`config.mk`:
```
export PLATFORM = asap7
export DESIGN_NAME = mult_mant
export DESIGN_NICKNAME = d
export VERILOG_FILES = /design/src/rtl/fp_mult_pkg.sv /design/src/rtl/mult_mant.sv
export SDC_FILE = /design/constraint.sdc
export NUM_CORES = 1
export LEC_CHECK = 0
export BUFFER_PORTS_ARGS = -buffer_cell BUFx3_ASAP7_75t_R
export CAP_MARGIN = 20
export CELL_PAD_IN_SITES_DETAIL_PLACEMENT = 1
export CELL_PAD_IN_SITES_GLOBAL_PLACEMENT = 1
export CORE_ASPECT_RATIO = 0.6
export CORE_MARGIN = 1
export CORE_UTILIZATION = 48
export CORNER = WC
export CTS_CLUSTER_SIZE = 28
export DETAILED_ROUTE_END_ITERATION = 8
export PLACE_DENSITY = 0.86
export SKIP_LAST_GASP = 1
export SYNTH_ARGS = -nofsm -noshare
export SYNTH_HDL_FRONTEND = slang
export SYNTH_SLANG_ARGS = --single-unit
export TNS_END_PERCENT = 50
```
`constraint.sdc`:
```
# times in ps, capacitances in fF
create_clock -name clk -period 1135 [get_ports clk]
set_clock_uncertainty 20 [all_clocks]
set_input_delay 113.5 -clock clk [delete_from_list [all_inputs] [get_ports clk]]
set_output_delay 113.5 -clock clk [all_outputs]
set_load 5 [all_outputs]
```
`src/rtl/fp_mult_pkg.sv`:
```
// Shared definitions for the significand multiplier.
//   MANT_W : significand width including the hidden bit
//   PROD_W : raw product width
//   FRAC_W : stored fraction width (hidden bit dropped)
//   state_t: sequencer states of the shift-add multiplier
package fp_mult_pkg;

  localparam int MANT_W = 24;
  localparam int PROD_W = 2 * MANT_W;
  localparam int FRAC_W = MANT_W - 1;

  typedef enum logic [1:0] {
    IDLE = 2'd0,
    RUN  = 2'd1,
    DONE = 2'd2
  } state_t;

endpackage

```
`src/rtl/mult_mant.sv`:
```
// Sequential shift-add significand multiplier with normalization taps.
// Ports:
//   clk, rst          : clock, asynchronous active-high reset
//   start             : request a multiply (taken in IDLE or DONE)
//   aMant, bMant      : multiplicand / multiplier, hidden bit at MSB
//   busy              : operation in progress (RUN)
//   done              : one-cycle pulse, results valid from this cycle
//   product           : raw unsigned 2*MANT_W-bit product
//   normCarry         : product MSB, feeds the exponent adder carry-in
//   fracOut           : normalized fraction without hidden bit
//   guard, sticky     : rounding bits below fracOut
module mult_mant
  import fp_mult_pkg::*;
#(
  parameter int MANT_W = fp_mult_pkg::MANT_W
) (
  input  logic                  clk,
  input  logic                  rst,
  input  logic                  start,
  input  logic [MANT_W-1:0]     aMant,
  input  logic [MANT_W-1:0]     bMant,
  output logic                  busy,
  output logic                  done,
  output logic [2*MANT_W-1:0]   product,
  output logic                  normCarry,
  output logic [MANT_W-2:0]     fracOut,
  output logic                  guard,
  output logic                  sticky
);

  localparam int P     = 2 * MANT_W;
  localparam int CNT_W = $clog2(MANT_W + 1);
  localparam logic [CNT_W-1:0] CNT_LAST = CNT_W'(MANT_W);

  state_t            state, state_nxt;
  logic              accept, finish;
  logic [MANT_W-1:0] mcand, mplier;
  logic [P-1:0]      acc;
  logic [CNT_W-1:0]  cnt;
  logic [MANT_W:0]   sum;

  logic              nc_c, guard_c, sticky_c;
  logic [MANT_W-2:0] frac_c;

  // Sequencer
  always_ff @(posedge clk or posedge rst) begin
    if (rst) state <= IDLE;
    else     state <= state_nxt;
  end

  // RUN holds MANT_W shift-add steps (cnt 0..MANT_W-1) plus one final cycle
  // at cnt==MANT_W that hands the finished accumulator to the result regs.
  always_comb begin
    state_nxt = state;
    busy      = 1'b0;
    done      = 1'b0;
    accept    = 1'b0;
    finish    = 1'b0;
    case (state)
      IDLE: begin
        if (start) begin
          accept    = 1'b1;
          state_nxt = RUN;
        end
      end
      RUN: begin
        busy = 1'b1;
        if (cnt == CNT_LAST) begin
          finish    = 1'b1;
          state_nxt = DONE;
        end
      end
      DONE: begin
        done = 1'b1;
        if (start) begin
          accept    = 1'b1;
          state_nxt = RUN;
        end else begin
          state_nxt = IDLE;
        end
      end
      default: state_nxt = IDLE;
    endcase
  end

  // Upper half plus the selected multiplicand, carry kept in bit MANT_W
  assign sum = {1'b0, acc[P-1:MANT_W]} + (mplier[0] ? {1'b0, mcand} : '0);

  // Datapath: operands latched on acceptance, so input changes mid-run
  // have no effect.
  always_ff @(posedge clk or posedge rst) begin
    if (rst) begin
      mcand  <= '0;
      mplier <= '0;
      acc    <= '0;
      cnt    <= '0;
    end else if (accept) begin
      mcand  <= aMant;
      mplier <= bMant;
      acc    <= '0;
      cnt    <= '0;
    end else if (state == RUN && !finish) begin
      acc    <= {sum, acc[MANT_W-1:1]};
      mplier <= mplier >> 1;
      cnt    <= cnt + 1'b1;
    end
  end

  // Normalization taps on the finished accumulator
  always_comb begin
    nc_c = acc[P-1];
    if (nc_c) begin
      frac_c   = acc[P-2:MANT_W];
      guard_c  = acc[MANT_W-1];
      sticky_c = |acc[MANT_W-2:0];
    end else begin
      frac_c   = acc[P-3:MANT_W-1];
      guard_c  = acc[MANT_W-2];
      sticky_c = |acc[MANT_W-3:0];
    end
  end

  // Results load only on RUN->DONE and hold until the next completion
  always_ff @(posedge clk or posedge rst) begin
    if (rst) begin
      product   <= '0;
      normCarry <= 1'b0;
      fracOut   <= '0;
      guard     <= 1'b0;
      sticky    <= 1'b0;
    end else if (finish) begin
      product   <= acc;
      normCarry <= nc_c;
      fracOut   <= frac_c;
      guard     <= guard_c;
      sticky    <= sticky_c;
    end
  end

endmodule

```
==> results.json <==
{
  "syn-mean-instance-area_um2": 0.143,
  "path_max_fanout": 37,
  "start_util_pct": 48.4,
  "antenna_left": 0,
  "htree_levels": 4,
  "drv_cap": 0,
  "power_leakage_uw": 1.76,
  "crit_type": "reg2reg",
  "clk_latency_ps": 123,
  "cp_data_arrival_time_ps": 873,
  "setup_tns_ps": 0,
  "path_clk_slew_ps": 22,
  "synth_top_area_cell": "DFFASRHQNx1",
  "placed_cells": 1390,
  "grt_first_pass_wirelength_mm": 5.47,
  "nFillCells": 2119,
  "drt_iter0_drc": 273,
  "setup.worst_path.start_class": "flop",
  "place.gp.congestion": 0.587,
  "drv_slew": 0,
  "timing.final.crit_share_pct": 71.6,
  "grt_max_degree": 77,
  "yosys-top-cells-area": "DFFASRHQNx1 (43%), OA21x2 (5.4%), NAND2x1 (5.2%)",
  "finalNonFillerCells": 1430,
  "grtUsageTotal_pct": 11.0,
  "netlist.area_leader.share_pct": 43.4,
  "io_buffers": 126,
  "clkSinkCount": 176,
  "required_ps": 1195,
  "nets": 1366,
  "p_total_uw": 1070,
  "rsz0062_at_grt": "no",
  "crit_path_end_kind": "flop",
  "routed_via_density": 7.73,
  "cts_setup_buffers": 0,
  "ys_types": 43,
  "yosys-top-cells-count": "DFFASRHQNx1 (176), INVx1 (134), NAND2x1 (91), BUFx2 (87), AO21x1 (86)",
  "hold_viol_final": 0,
  "drt-total-wl_mm": 3.57,
  "die_area_um2": 398,
  "die_h_um": 15.9,
  "drive_gt1_share_pct": 34.9,
  "hp-class": "in2reg",
  "drc": 0,
  "wire_per_inst_um": 2.50,
  "io_pins": 127,
  "overflow": 0,
  "grt_pass1_vias": 9864,
  "diodes": 0,
  "cts_buffers": 17,
  "syn_inst": 1074,
  "yosysMostFrequentCell": "DFFASRHQNx1",
  "area_delta_synth_final_pct": 15.1,
  "peakVddDrop_v": 0.00168,
  "synthArstFlopShare_pct": 100,
  "first_pass_iters": 4,
  "clockBufferDepth": 2,
  "cts_resized": 0,
  "yosysSeqAreaShare_pct": 43.4,
  "synth-seq-cells": 176,
  "worst_slew_pin_slew_ps": 242,
  "placementRows": 51,
  "relSlewSlack_pct": 24.2,
  "core-area_um2": 318,
  "fin_hold_ws_ps": 4.07,
  "yosys_warnings": 1,
  "setup_viol": 0,
  "synth_ff_type": "DFFASRHQNx1",
  "die_w_um": 25.1,
  "finalCriticalPeriod_ps": 813,
  "netlist_area_um2": 154,
  "p_per_area_nw_per_um2": 6040,
  "cts-root-buf": "BUFx8",
  "dpl.hpwl_mm": 2.60,
  "cts_tree": "done",
  "status": "completed",
  "num_vias": 11054,
  "timing.fmax_ghz": 1.23
}
-- flip-flops by register name, indices dropped and copies added, names as in the netlist --
register / cells
acc: 48
cnt: 5
fracOut: 23
guard: 1
mcand: 24
mplier: 24
product: 48
state: 2
sticky: 1
-- layer usage --
metal	global-route usage (%)	wire (µm)
M6	0	1
M5	2.23	84
M4	3.90	488
M2	28.9	1450
M7	0	0
M3	19.1	1550
-- report_power, final --
group          internal [µW]  total [µW]  leakage (µW)  switching, µW
registers                235         312         0.398           77.3
clock network           88.5         156         0.146           67.0
logic                    297         600          1.22            303
-- what timing repair did --
item / in CTS / in global routing
hold buffers: 0 / 8
endpoints found under the hold margin: 0 / 8
endpoints found under the setup margin: 0 / 0
-- through the flow --
stage	util [%]	instance area, µm²	worst slack [ps]
finish	55.7	177	322
global route	55.7	177	294
CTS	55.5	176	331
detailed placement	53.1	168	340
global placement	53.1	168	366
floorplan	-	161	155
-- worst paths after layout --
check	startpoint	endpoint	slack, ps	depth (start not counted)
worst max-delay path	cnt[0]$_DFFE_PP0P_	acc[24]$_DFFE_PP0P_	322	7
worst min-delay path	bMant[22]	mplier[22]$_DFFE_PP0P_	4	2
worst max register to register	cnt[0]$_DFFE_PP0P_	acc[24]$_DFFE_PP0P_	322	7
worst min register to register	acc[7]$_DFFE_PP0P_	acc[6]$_DFFE_PP0P_	70	1
max in group asynchronous	rst	fracOut[4]$_DFFE_PP0P_	821	3
min in group asynchronous	rst	mplier[15]$_DFFE_PP0P_	24	2
-- critical path, cell delays in order, from the launching register on --
cell and delay, ps:
DFFASRHQNx1 115, NAND2x1 25, OR4x1 104, NAND2x1 114, AND2x2 137, INVx2 153, NAND2x1 50, AO32x1 47
-- layout by cell type (no fill, tap or decap), types with 3 or more instances in the layout --
cell | synthesis | final
AND2x2 | 30 | 30
AND3x1 | 23 | 23
AND4x1 | 6 | 6
AO211x2 | 5 | 5
AO21x1 | 86 | 86
AO221x1 | 3 | 3
AO31x2 | 7 | 7
AO32x1 | 46 | 46
AOI211x1 | 5 | 5
AOI21x1 | 9 | 9
BUFx16f | 0 | 16
BUFx2 | 87 | 12
BUFx3 | 4 | 129
BUFx5 | 0 | 3
DFFASRHQNx1 | 176 | 176
INVx1 | 134 | 131
INVx3 | 0 | 4
INVx4 | 0 | 4
INVx6 | 0 | 3
MAJx2 | 11 | 11
NAND2x1 | 91 | 91
NAND3x1 | 4 | 4
NOR2x1 | 35 | 35
OA211x2 | 38 | 38
OA21x2 | 81 | 81
OA31x2 | 3 | 3
OAI21x1 | 15 | 15
OAI22x1 | 26 | 26
OR2x2 | 52 | 52
OR3x1 | 9 | 9
OR4x1 | 7 | 7
TIEHIx1 | 1 | 176
XNOR2x1 | 9 | 9
XNOR2x2 | 32 | 32
XOR2x2 | 20 | 20
-- cells by family (layout without fill, tap and decap cells) --
group / after synthesis / in the layout / synth area share, %
other: 1 / 176 / 0.0285
DFF: 176 / 176 / 43.4
buffers and inverters: 232 / 311 / 8.91
adders and majority gates: 11 / 11 / 0.940
xor gates and xnor gates: 63 / 63 / 6.68
and+or+nand+nor: 263 / 263 / 15.6
AOI/OAI and AO/OA: 328 / 328 / 24.4
-- cell type report --
type | instances | area (µm²) | area share (%)
Clock inverter | 14 | 2.27 | 1.29
Sequential cell | 176 | 66.7 | 37.7
Tie cell | 176 | 7.70 | 4.35
Clock buffer | 18 | 5.51 | 3.12
Multi-Input combinational cell | 665 | 73.1 | 41.4
Timing Repair Buffer | 144 | 12.5 | 7.07
Inverter | 135 | 6.02 | 3.41
Tap cell | 102 | 2.97 | 1.68
(Power assumes the default switching activity.)
